==> config.mk <==
export PLATFORM = ihp-sg13g2
export DESIGN_NAME = mc_sequencer
export DESIGN_NICKNAME = d
export VERILOG_FILES = /design/src/rtl/mc_sequencer.sv
export SDC_FILE = /design/constraint.sdc
export NUM_CORES = 1
export LEC_CHECK = 0
export BUFFER_PORTS_ARGS = -buffer_cell sg13g2_buf_2
export CAP_MARGIN = 5
export CORE_AREA = 18 18 81 84
export DETAILED_ROUTE_END_ITERATION = 10
export DIE_AREA = 0 0 99 102
export GPL_TIMING_DRIVEN = 0
export PLACE_DENSITY = 0.79
export SLEW_MARGIN = 40
export SYNTH_ARGS = -nofsm -noshare
export SYNTH_HDL_FRONTEND = slang
export SYNTH_SLANG_ARGS = --single-unit
==> constraint.sdc <==
create_clock -name clk -period 1.2 [get_ports clk]
set_input_delay 0.12 -clock clk [delete_from_list [all_inputs] [get_ports clk]]
set_output_delay 0.12 -clock clk [all_outputs]
set_load 0.02 [all_outputs]
==> src/rtl/mc_sequencer.sv <==
// Multi-cycle RISC-V control sequencer.
// Steps each instruction through fetch, decode, execute, memory and
// write-back phases and drives the datapath enables and mux selects.
// A bounded wait counter guards every memory handshake. An illegal opcode
// or a memory timeout parks the machine in TRAP until reset.
module mc_sequencer #(
  parameter int unsigned WAIT_LIMIT = 15
) (
  input  logic       clk,
  input  logic       reset_n,
  input  logic [6:0] opcode,
  input  logic       Btaken,
  input  logic       mem_ready,
  output logic       IRWrite,
  output logic       PCWrite,
  output logic       RegWrite,
  output logic       MemRead,
  output logic       MemWrite,
  output logic       AdrSrc,
  output logic [1:0] ResultSrc,
  output logic [1:0] ALUSrc_A,
  output logic [1:0] ALUSrc_B,
  output logic [1:0] ALUop,
  output logic [1:0] PCSrc,
  output logic       instr_done,
  output logic       trap,
  output logic [3:0] state
);

  typedef enum logic [3:0] {
    S_FETCH    = 4'd0,
    S_DECODE   = 4'd1,
    S_MEMADR   = 4'd2,
    S_MEMREAD  = 4'd3,
    S_MEMWB    = 4'd4,
    S_MEMWRITE = 4'd5,
    S_EXEC_R   = 4'd6,
    S_EXEC_I   = 4'd7,
    S_ALUWB    = 4'd8,
    S_BRANCH   = 4'd9,
    S_JAL      = 4'd10,
    S_JALR     = 4'd11,
    S_UPPER    = 4'd12,
    S_TRAP     = 4'd13
  } state_t;

  // Opcodes recognised in DECODE.
  localparam logic [6:0] OP_LOAD   = 7'b0000011;
  localparam logic [6:0] OP_STORE  = 7'b0100011;
  localparam logic [6:0] OP_R      = 7'b0110011;
  localparam logic [6:0] OP_I      = 7'b0010011;
  localparam logic [6:0] OP_BRANCH = 7'b1100011;
  localparam logic [6:0] OP_JAL    = 7'b1101111;
  localparam logic [6:0] OP_JALR   = 7'b1100111;
  localparam logic [6:0] OP_LUI    = 7'b0110111;
  localparam logic [6:0] OP_AUIPC  = 7'b0010111;
  localparam logic [6:0] OP_SYSTEM = 7'b1110011;

  // The last count at which a missing mem_ready is still tolerated; one more
  // idle cycle means WAIT_LIMIT cycles have been spent waiting.
  localparam logic [3:0] WAIT_LAST = 4'(WAIT_LIMIT - 1);

  // ALU operand and operation encodings presented to the datapath.
  localparam logic [1:0] A_PC     = 2'b00;
  localparam logic [1:0] A_OLDPC  = 2'b01;
  localparam logic [1:0] A_RS1    = 2'b10;
  localparam logic [1:0] B_RS2    = 2'b00;
  localparam logic [1:0] B_IMM    = 2'b01;
  localparam logic [1:0] B_FOUR   = 2'b10;
  localparam logic [1:0] ALU_ADD  = 2'b00;
  localparam logic [1:0] ALU_CMP  = 2'b01;
  localparam logic [1:0] ALU_FUNC = 2'b10;
  localparam logic [1:0] ALU_UP   = 2'b11;

  // Result and PC source encodings.
  localparam logic [1:0] RES_ALUOUT = 2'b00;
  localparam logic [1:0] RES_DATA   = 2'b01;
  localparam logic [1:0] RES_PC4    = 2'b10;
  localparam logic [1:0] PC_PLUS4   = 2'b00;
  localparam logic [1:0] PC_ALUOUT  = 2'b01;
  localparam logic [1:0] PC_ALURES  = 2'b10;

  state_t     state_q;
  logic [3:0] wait_cnt;
  logic [6:0] op_q;

  // State register, wait counter and the opcode captured in DECODE.
  // NOTE: every register here uses <= so all of them update from the values
  // that held before the edge; blocking assignments would leak new values
  // into later statements of the same block.
  always_ff @(posedge clk or negedge reset_n) begin
    if (!reset_n) begin
      state_q  <= S_FETCH;
      wait_cnt <= '0;
      op_q     <= '0;
    end else begin
      case (state_q)
        S_FETCH, S_MEMREAD, S_MEMWRITE: begin
          if (mem_ready) begin
            wait_cnt <= '0;
            case (state_q)
              S_FETCH:   state_q <= S_DECODE;
              S_MEMREAD: state_q <= S_MEMWB;
              default:   state_q <= S_FETCH;
            endcase
          end else if (wait_cnt == WAIT_LAST) begin
            wait_cnt <= '0;
            state_q  <= S_TRAP;
          end else begin
            wait_cnt <= wait_cnt + 4'd1;
          end
        end
        S_DECODE: begin
          op_q <= opcode;
          case (opcode)
            OP_LOAD, OP_STORE:  state_q <= S_MEMADR;
            OP_R:               state_q <= S_EXEC_R;
            OP_I, OP_SYSTEM:    state_q <= S_EXEC_I;
            OP_BRANCH:          state_q <= S_BRANCH;
            OP_JAL:             state_q <= S_JAL;
            OP_JALR:            state_q <= S_JALR;
            OP_LUI, OP_AUIPC:   state_q <= S_UPPER;
            default:            state_q <= S_TRAP;
          endcase
        end
        // Only loads and stores reach MEMADR, so the store opcode alone
        // separates the two paths.
        S_MEMADR:  state_q <= (op_q == OP_STORE) ? S_MEMWRITE : S_MEMREAD;
        S_EXEC_R,
        S_EXEC_I,
        S_UPPER:   state_q <= S_ALUWB;
        S_MEMWB,
        S_ALUWB,
        S_BRANCH,
        S_JAL,
        S_JALR:    state_q <= S_FETCH;
        S_TRAP:    state_q <= S_TRAP;
        // Codes 14 and 15 are not legal states.
        default:   state_q <= S_TRAP;
      endcase
    end
  end

  // Datapath controls decoded from the current state.
  // NOTE: every output gets its default before the case so no path through
  // this block leaves a signal unassigned, which would infer a latch.
  always_comb begin
    IRWrite    = 1'b0;
    PCWrite    = 1'b0;
    RegWrite   = 1'b0;
    MemRead    = 1'b0;
    MemWrite   = 1'b0;
    AdrSrc     = 1'b0;
    ResultSrc  = RES_ALUOUT;
    ALUSrc_A   = A_PC;
    ALUSrc_B   = B_RS2;
    ALUop      = ALU_ADD;
    PCSrc      = PC_PLUS4;
    instr_done = 1'b0;
    trap       = 1'b0;
    // Holding reset forces every control quiet, even though the state
    // register already reads FETCH. After release, FETCH drives MemRead
    // before the first edge.
    if (reset_n) begin
      case (state_q)
        S_FETCH: begin
          MemRead  = 1'b1;
          ALUSrc_A = A_PC;
          ALUSrc_B = B_FOUR;
          // IR and PC are committed only in the cycle the fetch completes.
          IRWrite  = mem_ready;
          PCWrite  = mem_ready;
        end
        S_DECODE: begin
          // Precompute PC-relative targets for branches and JAL.
          ALUSrc_A = A_OLDPC;
          ALUSrc_B = B_IMM;
        end
        S_MEMADR: begin
          ALUSrc_A = A_RS1;
          ALUSrc_B = B_IMM;
        end
        S_MEMREAD: begin
          MemRead = 1'b1;
          AdrSrc  = 1'b1;
        end
        S_MEMWB: begin
          RegWrite   = 1'b1;
          ResultSrc  = RES_DATA;
          instr_done = 1'b1;
        end
        S_MEMWRITE: begin
          MemWrite   = 1'b1;
          AdrSrc     = 1'b1;
          instr_done = mem_ready;
        end
        S_EXEC_R: begin
          ALUSrc_A = A_RS1;
          ALUSrc_B = B_RS2;
          ALUop    = ALU_FUNC;
        end
        S_EXEC_I: begin
          ALUSrc_A = A_RS1;
          ALUSrc_B = B_IMM;
          ALUop    = ALU_FUNC;
        end
        S_UPPER: begin
          ALUSrc_A = A_OLDPC;
          ALUSrc_B = B_IMM;
          ALUop    = ALU_UP;
        end
        S_ALUWB: begin
          RegWrite   = 1'b1;
          ResultSrc  = RES_ALUOUT;
          instr_done = 1'b1;
        end
        S_BRANCH: begin
          ALUSrc_A   = A_RS1;
          ALUSrc_B   = B_RS2;
          ALUop      = ALU_CMP;
          PCSrc      = PC_ALUOUT;
          PCWrite    = Btaken;
          instr_done = 1'b1;
        end
        S_JAL: begin
          PCWrite    = 1'b1;
          PCSrc      = PC_ALUOUT;
          RegWrite   = 1'b1;
          ResultSrc  = RES_PC4;
          instr_done = 1'b1;
        end
        S_JALR: begin
          ALUSrc_A   = A_RS1;
          ALUSrc_B   = B_IMM;
          PCWrite    = 1'b1;
          PCSrc      = PC_ALURES;
          RegWrite   = 1'b1;
          ResultSrc  = RES_PC4;
          instr_done = 1'b1;
        end
        S_TRAP: trap = 1'b1;
        default: ;
      endcase
    end
  end

  assign state = state_q;

endmodule

; Word level (Yosys, flattened, before mapping)
; Index checks and enable logic that the tools add are counted.
[totals]
ff_bits = 15
inputBits = 11
[op_classes]
n_eq_ne = 26
reduce_logical = 16
mux = 34
addsub = 1
[op_table]
columns = operator, count
row1 = "equality test 4 bit, second input constant", 7
row2 = "equality test 7 x 6 -> 1 bit, second input constant", 4
row3 = "equality test 7 bit, second input constant", 4
row4 = one-hot mux 4 bit (7 select lines), 1
row5 = one-hot mux 4 bit (5 select lines), 1
row6 = OR reduction 2 bit, 9
row7 = "equality test 4 x 3 -> 1 bit, second input constant", 4
row8 = two-way mux 4 bit, 4
row9 = one-hot mux 2 bit (2 select lines), 4
row10 = OR reduction 5 bit, 3
row11 = "equality test 7 x 5 -> 1 bit, second input constant", 2
row12 = two-way mux 1 bit, 14
row13 = two-way mux 2 bit, 5
row14 = "equality test 4 x 2 -> 1 bit, second input constant", 2
row15 = "equality test 7 x 2 -> 1 bit, second input constant", 1
row16 = one-hot mux 2 bit (3 select lines), 1
row17 = one-hot mux 3 bit (2 select lines), 1
row18 = OR reduction 3 bit, 2
row19 = "adder 4 x 1 -> 4 bit, second input constant", 1
row20 = "equality test 4 x 1 -> 1 bit, second input constant", 1
row21 = zero test 4 bit, 1
row22 = OR reduction 4 bit, 1
row23 = two-way mux 3 bit, 1
row24 = "!= test 3 bit, second input constant", 1
row25 = 2 further kinds, 2

; Depth between registers and ports, before layout
; Gate-level depths: netlist (run 1).
[depth]
depth_word = 4
mapped_depth = 6
mapped_depth_nobuf = 5

; Worst setup path after synthesis (run 1)
; No wires, ideal clock.
[synth_timing]
path_kind = flip-flop to flip-flop
from = reg state_q[0] (netlist: state[0])
to = reg state_q[1] (netlist: state[1])
path_stages_with_launch = 7
synth_period_minus_slack_ns = 1.184
path_slack_ns = 0.016
path_buffers = 1
arrival_ns = 1.062
t_required_ns = 1.078
cell_sequence = dfrbpq_1 buf_8 nor2b_2 mux2_2 nand2_2 nor3_2 mux2_1
[synth_between]
elab_chain_cells = 3
word_cells_on_any_way = 18
[synth_rtl]
columns = element, line_no
row1 = "start, declared", 83  ; state_t state_q;
row2 = "start signal, assigned", 128  ; S_MEMADR: state_q <= (op_q == OP_STORE) ? S_MEMWRITE : S_MEMREAD;
row3 = "equality test 4 bit, or another cell as far along", 97  ; case (state_q)
row4 = OR reduction 5 bit (no line) or OR reduction 3 bit (tied branches), n/a
row5 = one-hot mux 4 bit (5 select lines) or != test 3 bit (tied branches), n/a
; Several ways; a longest one is shown, not always the timed one.
; A chain may end at the register's enable or synchronous reset.

; Worst setup path in the final report (run 1)
[layout_timing]
from = reg state_q[3] (netlist: state[3])
to = out PCSrc[1]
[layout_between]
elab_chain_cells = 4
word_cells_on_any_way = 6
[layout_rtl]
columns = element, line_no
row1 = equality test 4 bit, 165  ; case (state_q)
row2 = OR reduction 2 bit (no line), n/a
row3 = one-hot mux 2 bit (2 select lines) *, 165
row4 = two-way mux 2 bit *, 164  ; if (reset_n) begin
row5 = "end, declared", 24  ; output logic [1:0] PCSrc,
; Every way passes the cells marked *; elsewhere a longest branch is shown, timed or not.

==> results.cfg, run 1 <==
[timing]
period_minus_slack_ns = 1.20
max_slew_margin = 0.910
worst_slack_ns = -0.0000477
worstMarginPinSlew_ns = 0.226
drv_fanout = 0
skew_ns = 0.00871
period_share = 1.00
final-setup-viol-count = 1
max_freq_ghz = 0.833
finalHoldViolCount = 0
rsz0062_at_grt = true
finalMaxSlewViolations = 0

[clocking]
insertion_delay_ns = 0.18
clk_path_buf_depth = 2
cts_root_buffer = buf_2
htreeDepth = 2
cts_tree = done
numCtsBuffers = 5
postCtsHoldBufs = 0
cts.sink_count = 15
clkTransAtPathRegs_ns = 0.05

[layout]
final_cell_mix = 39 x buf_2, 24 x buf_1, 14 x nor2_1, 14 x a21oi_1, 12 x nand2_1
synthToLayoutAreaGrowth_pct = 36.2
n_antenna_cell = 0
layout.nets = 228
design_area_um2 = 2800
layoutNonFillerInstCount = 216
drive_above_1_share = 0.333
final_common_cell = buf_2

[detailed_routing]
post_drt_wl_per_cell_um = 25.3
viasPerCell = 6.14
firstDrtPassIters = 4
ant_nets = 0
drc = 0
dr.first_iter.drc_count = 124
totalWireLength_um = 5460
routed-via-count = 1326

[hold_path]
hold_class = in2reg

[global_routing]
grtUsageTotal = 0.0674
gr-total-overflow = 0
grt_pass1_vias = 1214
grt_pass1_wl_um = 7700
antenna_found_initial = 0
grt_max_degree = 9

[synthesis]
synth_area_leaders = dfrbpq_1 36%, mux2_1 8.8%, a21oi_1 6.6%, nor2_1 6.4%, nand2_1 6.0%
synth_nets = 161
synthFlopType = dfrbpq_1
ys_seq_area_frac = 0.357
synth.top_cell.area_share = 0.357
ys_types = 28
syn_inst = 150
synth_area_leader_cell = dfrbpq_1
syn_area_um2 = 2060
ys_warn_count = 1
ys_seq_elements = 15
postSynthAreaPerCell_um2 = 13.7

[floorplanning]
dieHeight_um = 102
die_area_um2 = 10100
die_x_um = 99
num_io_pins = 33
coreArea_um2 = 4010
rows = 17
nWellTaps = 0
start_util = 0.513

[power]
ir_drop_mv = 11.0
p_per_area_nw_per_um2 = 1090
p_leak_nw = 96.3

[worst_setup_path]
end_kind = primary output
cp.arrival_ns = 1.08
required_ns = 1.08
critical_path_class = reg2out
startpoint_type = flop
crit_fanout = 8

[job]
drv_cap = 0

[place]
placed_area_um2 = 2410
port_buffers = 31
gp_congestion = 0.490
hpwlAfterDp_um = 3640
dpl.cell_count = 191

[status]
violations = negative setup slack
status = complete, but fails checks
[synthesized netlist by cell type, types with 2 or more instances]
master,instances
mux2_1,10
dfrbpq_1,15
nand2_2,2
inv_1,8
nor2b_1,6
xnor2_1,3
nor3_1,5
a21oi_1,15
and3_1,4
a22oi_1,7
nor4_1,4
nand3_1,6
and2_1,3
nand2_1,17
o21ai_1,9
or2_1,3
nor2_1,18
buf_1,5
[worst max-delay path: stages, from the launching register on]
cell and delay [ns]:
dfrbpq_2 0.23, buf_8 0.10, inv_8 0.03, buf_16 0.07
nor2_2 0.10, nand2_2 0.11, buf_1 0.10, nor2_2 0.04
buf_2 0.10
[kinds of logic after synthesis]
| logic type | synth area share |
|---|---|
| AND/OR/NAND/NOR | 0.307 |
| flip-flops | 0.357 |
| multiplexers | 0.0979 |
| XOR/XNOR | 0.0282 |
| AO/OA/AOI/OAI | 0.150 |
| buffers and inverters | 0.0600 |
[through the flow]
stage	setup TNS [ns]	power (mW)	setup slack, ns	utilization	hold WS [ns]
after detailed placement	-0.607	2.46	-0.133	0.601	0.289
after global routing	-0.369	3.23	-0.0605	0.699	0.0769
after global placement	-0.101	2.37	-0.0716	0.583	0.309
after CTS	0	2.78	0.00340	0.644	0.0932
after floorplan	0	2.06	0.0159	-	0.217
final	-0.0000477	3.06	-0.0000477	0.699	0.0935
[path summary, 6_finish.rpt]
kind / to / depth (start not counted) / slack (ns) / start
worst min register to register: op_q[4] / 1 / 0.32 / op_q[4]
min in group asynchronous: state[1] / 1 / 0.10 / reset_n
worst max register to register: state[1] / 6 / 0.01 / state[0]
max in group asynchronous: op_q[2] / 3 / 0.63 / reset_n
worst max-delay path: PCSrc[1] / 8 / -0.00005 / state[3]
worst min-delay path: wait_cnt[1] / 2 / 0.09 / mem_ready
[flip-flops by register name, indices dropped and copies added, names as in the netlist]
| name | cells |
|---|---|
| op_q | 7 |
| state | 4 |
| wait_cnt | 4 |
[power by group]
| group | internal [mW] | switching (mW) |
|---|---|---|
| clock network | 0.0848 | 0.114 |
| registers | 1.02 | 0.144 |
| logic | 0.807 | 0.894 |
[area by class of cell]
cell class,count,area (um2)
Buffer,5,85.3
Clock buffer,5,45.4
Clock inverter,1,5.44
Fill cell,203,1210
Inverter,9,65.3
Multi-Input combinational cell,119,1240
Sequential cell,15,742
Timing Repair Buffer,62,613
[metal layers]
| metal | GRT usage | routed length, um | part of all wire | up-vias |
|---|---|---|---|---|
| Metal1 | - | - | - | 658 |
| Metal2 | 0.181 | 3120 | 0.57 | 617 |
| Metal3 | 0.0959 | 2110 | 0.39 | 51 |
| Metal4 | 0.00188 | 233 | 0.043 | 0 |
| Metal5 | 0 | 0 | 0 | - |
[repair_timing]
item / CTS / global route
setup buffers: 6 / 15
pin swaps: 3 / 10
gates resized for setup: 23 / 18
endpoints found under the hold margin: 0 / 0
endpoints found under the setup margin: 20 / 17
Note: power is estimated with default switching activity, not from simulation.
==> run 2, diff against run 1 <==
- RECOVER_POWER: unset -> 25
==> run 2 against run 1 <==
Compared with the run above:
- register-to-register slack barely moved
- sequential cell count did not move
- first-iteration DRC count did not move
- count of clock-buffer cells in the layout did not move
- the run now ends clean
- clock skew did not move
- non-clock buffer count did not move
- critical endpoint unchanged
- cell count did not move
==> results.cfg, run 2 (same netlist as run 1, synthesis figures left out) <==
[power]
p_clk_frac = 0.065
total_power_mw = 3.06
p_comb_frac = 0.555
p_int_mw = 1.91
p_per_area_nw_per_um2 = 1090
p_leak_nw = 96.2
ir_drop_mv = 11.0
sequentialPowerShare = 0.380
swShare = 0.376
p_switching_mw = 1.15

[clocking]
cts.sink_count = 15
postCtsHoldBufs = 0
htreeDepth = 2
clk_path_buf_depth = 2
cts_root_buffer = buf_2
cts_tree = done
clkTransAtPathRegs_ns = 0.05
numCtsBuffers = 5
insertion_delay_ns = 0.18

[layout]
final_common_cell = buf_2
synthToLayoutAreaGrowth_pct = 36.1
largest_reg_flops = 7
finish.utilization = 0.698
largest_register = op_q
layout.nets = 228
drive_above_1_share = 0.329
design_area_um2 = 2800
final_cell_mix = 38 x buf_2, 25 x buf_1, 14 x nor2_1, 14 x a21oi_1, 12 x nand2_1
n_antenna_cell = 0
fillCellCount = 203

[detailed_routing]
viasPerCell = 6.15
drc = 0
ant_nets = 0
firstDrtPassIters = 4
post_drt_wl_per_cell_um = 25.3
totalWireLength_um = 5460
dr.first_iter.drc_count = 124
routed-via-count = 1329

[global_routing]
gr-total-overflow = 0
grt_pass1_vias = 1214
grt_max_degree = 9
grt_pass1_wl_um = 7700
grtUsageTotal = 0.0674
antenna_found_initial = 0

[worst_setup_path]
worst-r2r-setup-slack_ns = 0.01
critical_path_class = reg2out
ff2ff_path_depth = 6
startpoint = state[3]
timing.rr.end = state[1]
reg2reg_from = state[0]
startpoint_type = flop
cp.arrival_ns = 1.08
crit_fanout = 8
end_kind = primary output
required_ns = 1.08

[timing]
finalHoldViolCount = 0
final-setup-viol-count = 0
period_minus_slack_ns = 1.20
period_share = 1.00
worstMarginPinSlew_ns = 0.226
max_slew_margin = 0.910
max_freq_ghz = 0.834
finalMaxSlewViolations = 0
skew_ns = 0.00871
rsz0062_at_grt = true
drv_fanout = 0
holdWs_ns = 0.0935

[floorplanning]
start_util = 0.513
rows = 17
dieHeight_um = 102
die_area_um2 = 10100
coreArea_um2 = 4010
nWellTaps = 0
num_io_pins = 33
die_x_um = 99

[status]
status = finished, final reports clean

[job]
drv_cap = 0

[place]
gp_congestion = 0.490
hpwlAfterDp_um = 3640
placed_area_um2 = 2410
port_buffers = 31

[hold_path]
hold-path-cell-count = 2
hold_class = in2reg
min_from = mem_ready
holdPathEnd = wait_cnt[1]
## run 2: changes by cell type in the layout (fill, tap and decap cells not counted)
cell / change
buf_1: +1
buf_2: -1
## run 2: worst max-delay path by stage
stage	to	slack, ns	cells after the start
4_1_cts	ALUSrc_B[0]	0.003	9
3_5_place_dp	RegWrite	-0.13	9
3_3_place_gp	state[1]	-0.07	5
5_1_grt	ResultSrc[1]	-0.06	8
2_1_floorplan	state[1]	0.02	6
6_report	PCSrc[1]	0.0004	8
## run 2: through the flow
step           setup WS, ns  setup TNS [ns]  cells
2_1_floorplan        0.0159               0    150
3_3_place_gp        -0.0716          -0.101    181
3_5_place_dp         -0.133          -0.607    191
4_1_cts             0.00340               0    202
5_1_grt             -0.0605          -0.369    216
6_report           0.000422               0    216
## run 2: final cells by class
cell class,count,area [um2],area share
clock buffer,5,45.4,0.0162
multi-input combinational,119,1240,0.445
buffer,5,85.3,0.0305
timing repair buffer,62,611,0.218
sequential,15,742,0.265
inverter,9,65.3,0.0233
clock inverter,1,5.44,0.00194
## run 2: critical path, cell delays in order, from the launching register on
cell	delay [ns]
dfrbpq_2	0.23
buf_8	0.10
inv_8	0.03
buf_16	0.07
nor2_2	0.10
nand2_2	0.11
buf_1	0.10
nor2_2	0.04
buf_2	0.10
## run 2: per-layer routing
layer	global-route usage	vias up	wire, um
Metal1	-	658	-
Metal5	0	-	0
Metal3	0.0959	57	2110
Metal2	0.181	614	3100
Metal4	0.00188	0	256
## run 2: repair_timing
item | CTS | global route
setup buffers | 6 | 15
setup endpoints to repair | 20 | 17
gates cloned | 0 | 0
gates resized for setup | 23 | 18
pin swaps | 3 | 10
## run 2: power groups by stage
stage               Sequential (mW)  Clock (mW)  Combinational (mW)
floorplan                      1.12           0               0.936
finish                         1.16       0.198                1.70
global placement               1.12           0                1.24
detailed placement             1.14           0                1.32
CTS                            1.15       0.200                1.44
global route                   1.19       0.223                1.82
==> run 3, diff against run 2 <==
- clock period: 1.2 -> 1.55 ns (I/O delays scaled with it)
==> run 3 against run 2 <==
Compared with the run above:
- core utilization fell by 8.3 points
- hold slack improved by 0.040 ns
- critical endpoint is now instr_done
- count of clock-buffer cells in the layout did not move
- power fell by 33%
- global-route usage fell by 0.26 points
- combinational power fell by 39%
- setup slack improved by 0.13 ns
- sequential share of layout area rose by 3.3 points
==> results.cfg, run 3 (same netlist as run 1, synthesis figures left out) <==
[timing]
rsz0062_at_grt = false
period_share = 0.915
finalMaxSlewViolations = 0
worst_slack_ns = 0.132
drv_fanout = 0
period_minus_slack_ns = 1.42
fin_setup_tns_ns = 0
holdWs_ns = 0.133
finalHoldViolCount = 0
max_slew_margin = 0.908
skew_ns = 0.00732
max_freq_ghz = 0.705
final-setup-viol-count = 0
worstMarginPinSlew_ns = 0.230

[global_routing]
antenna_found_initial = 0
use_metal3 = 0.0940
grtUsageTotal = 0.0648
metal2_usage = 0.171
gr-usage-metal4 = 0.00188
grt_pass1_vias = 1184
grt_max_degree = 9
grt_pass1_wl_um = 7410
top_usage_layer = Metal2
gr-total-overflow = 0

[layout]
final_common_cell = buf_2
seqCellArea_um2 = 735
final_cell_mix = 36 x buf_2, 17 x nor2_1, 16 x buf_1, 16 x nand2_1
layoutNonFillerInstCount = 197
layout.nets = 209
synthToLayoutAreaGrowth_pct = 19.9
n_antenna_cell = 0
design_area_um2 = 2470
largest_register = op_q
drive_above_1_share = 0.234
largest_reg_flops = 7
multi_input_area_um2 = 1210
fillCellCount = 226

[detailed_routing]
totalWireLength_um = 4460
routed-via-count = 1200
viasPerCell = 6.09
drt-metal2-wl_um = 2510
ant_nets = 0
metal3WireLength_um = 1790
drc = 0
metal4_length_um = 162
dr.first_iter.drc_count = 74
post_drt_wl_per_cell_um = 22.6
firstDrtPassIters = 4

[floorplanning]
die_area_um2 = 10100
coreArea_um2 = 4010
nWellTaps = 0
dieHeight_um = 102
num_io_pins = 33
rows = 17
start_util = 0.513
die_x_um = 99

[hold_path]
holdPathEnd = wait_cnt[1]
hold-path-cell-count = 2
min_from = mem_ready
hold_class = in2reg

[worst_setup_path]
critical_path_class = reg2out
ff2ff_path_depth = 5
reg2reg_from = state[1]
slowest_stage = dfrbpq_1
cp_cell_sequence = buf_2, buf_2, inv_4, buf_1, nand2_1, a21oi_1, a21oi_1, nor2b_1, buf_2
startpoint_type = flop
cp_num_buf_inv = 5
crit_fanout = 8
worst-r2r-setup-slack_ns = 0.25
end_kind = primary output
required_ns = 1.39
cpPeakStageDelay_ns = 0.19
crit_family = buffers and inverters
crit_top_cell = buf_2
timing.rr.end = state[1]
cp.arrival_ns = 1.26

[job]
drv_cap = 0

[place]
port_buffers = 31
placed_area_um2 = 2410
dpl.cell_count = 191
pre_cts_slack_ns = 0.147
hpwlAfterDp_um = 3640
gp_congestion = 0.490

[clocking]
clk_path_buf_depth = 2
htreeDepth = 2
insertion_delay_ns = 0.18
cts_tree = done
numCtsBuffers = 5
cts_root_buffer = buf_2
cts.sink_count = 15
clkTransAtPathRegs_ns = 0.05

[power]
p_per_area_nw_per_um2 = 831
ir_drop_mv = 5.94
p_leak_nw = 108

[status]
status = finished, final reports clean
## run 3: cell count changes in the layout (fill, tap and decap cells not counted), moves of 2 or more
cell | previous run | this run
buf_1 | 25 | 16
inv_1 | 7 | 9
nor2_1 | 14 | 17
dfrbpq_1 | 11 | 15
nor2_2 | 5 | 2
nand2_2 | 7 | 3
buf_8 | 6 | 1
nand2_1 | 12 | 16
inv_2 | 2 | 0
dfrbpq_2 | 4 | 0
buf_2 | 38 | 36
buf_4 | 2 | 0
## run 3: per-stage QoR
| stage | util | power, mW |
|---|---|---|
| 2_1_floorplan | - | 1.60 |
| 3_3_place_gp | 0.583 | 1.83 |
| 3_5_place_dp | 0.601 | 1.90 |
| 4_1_cts | 0.614 | 2.06 |
| 5_1_grt | 0.615 | 2.20 |
| 6_report | 0.615 | 2.05 |
## run 3: power breakdown
part           total [mW]  internal (mW)  switching, mW
clock network       0.150         0.0656         0.0846
registers           0.868          0.781         0.0875
logic                1.03          0.449          0.584
total                2.05           1.30          0.756
## run 3: how the worst max path moves through the flow
stage	endpoint	slack, ns	from	depth (start not counted)
after CTS	PCWrite	0.006	state[3]	8
after floorplan	state[1]	0.37	state[0]	6
after detailed placement	RegWrite	0.15	reset_n	9
after global placement	state[1]	0.28	state[1]	5
final	instr_done	0.13	state[3]	9
after global routing	instr_done	0.007	state[1]	8
## run 3: final cells by class
class	instances	share of cell area
Multi-Input combinational cell	119	0.489
Clock inverter	1	0.00221
Clock buffer	5	0.0184
Timing Repair Buffer	41	0.143
Sequential cell	15	0.298
Buffer	7	0.0279
Inverter	9	0.0221
## run 3: layer usage
| metal | vias up | share of wire |
|---|---|---|
| Metal3 | 33 | 0.40 |
| Metal5 | - | 0 |
| Metal4 | 0 | 0.036 |
| Metal2 | 545 | 0.56 |
| Metal1 | 622 | - |
## run 3: what timing repair did
item | CTS | global route
setup buffers | 0 | 0
hold buffers | 0 | 0
setup endpoints to repair | 0 | 5
gates resized for setup | 0 | 3
hold endpoints to repair | 0 | 0
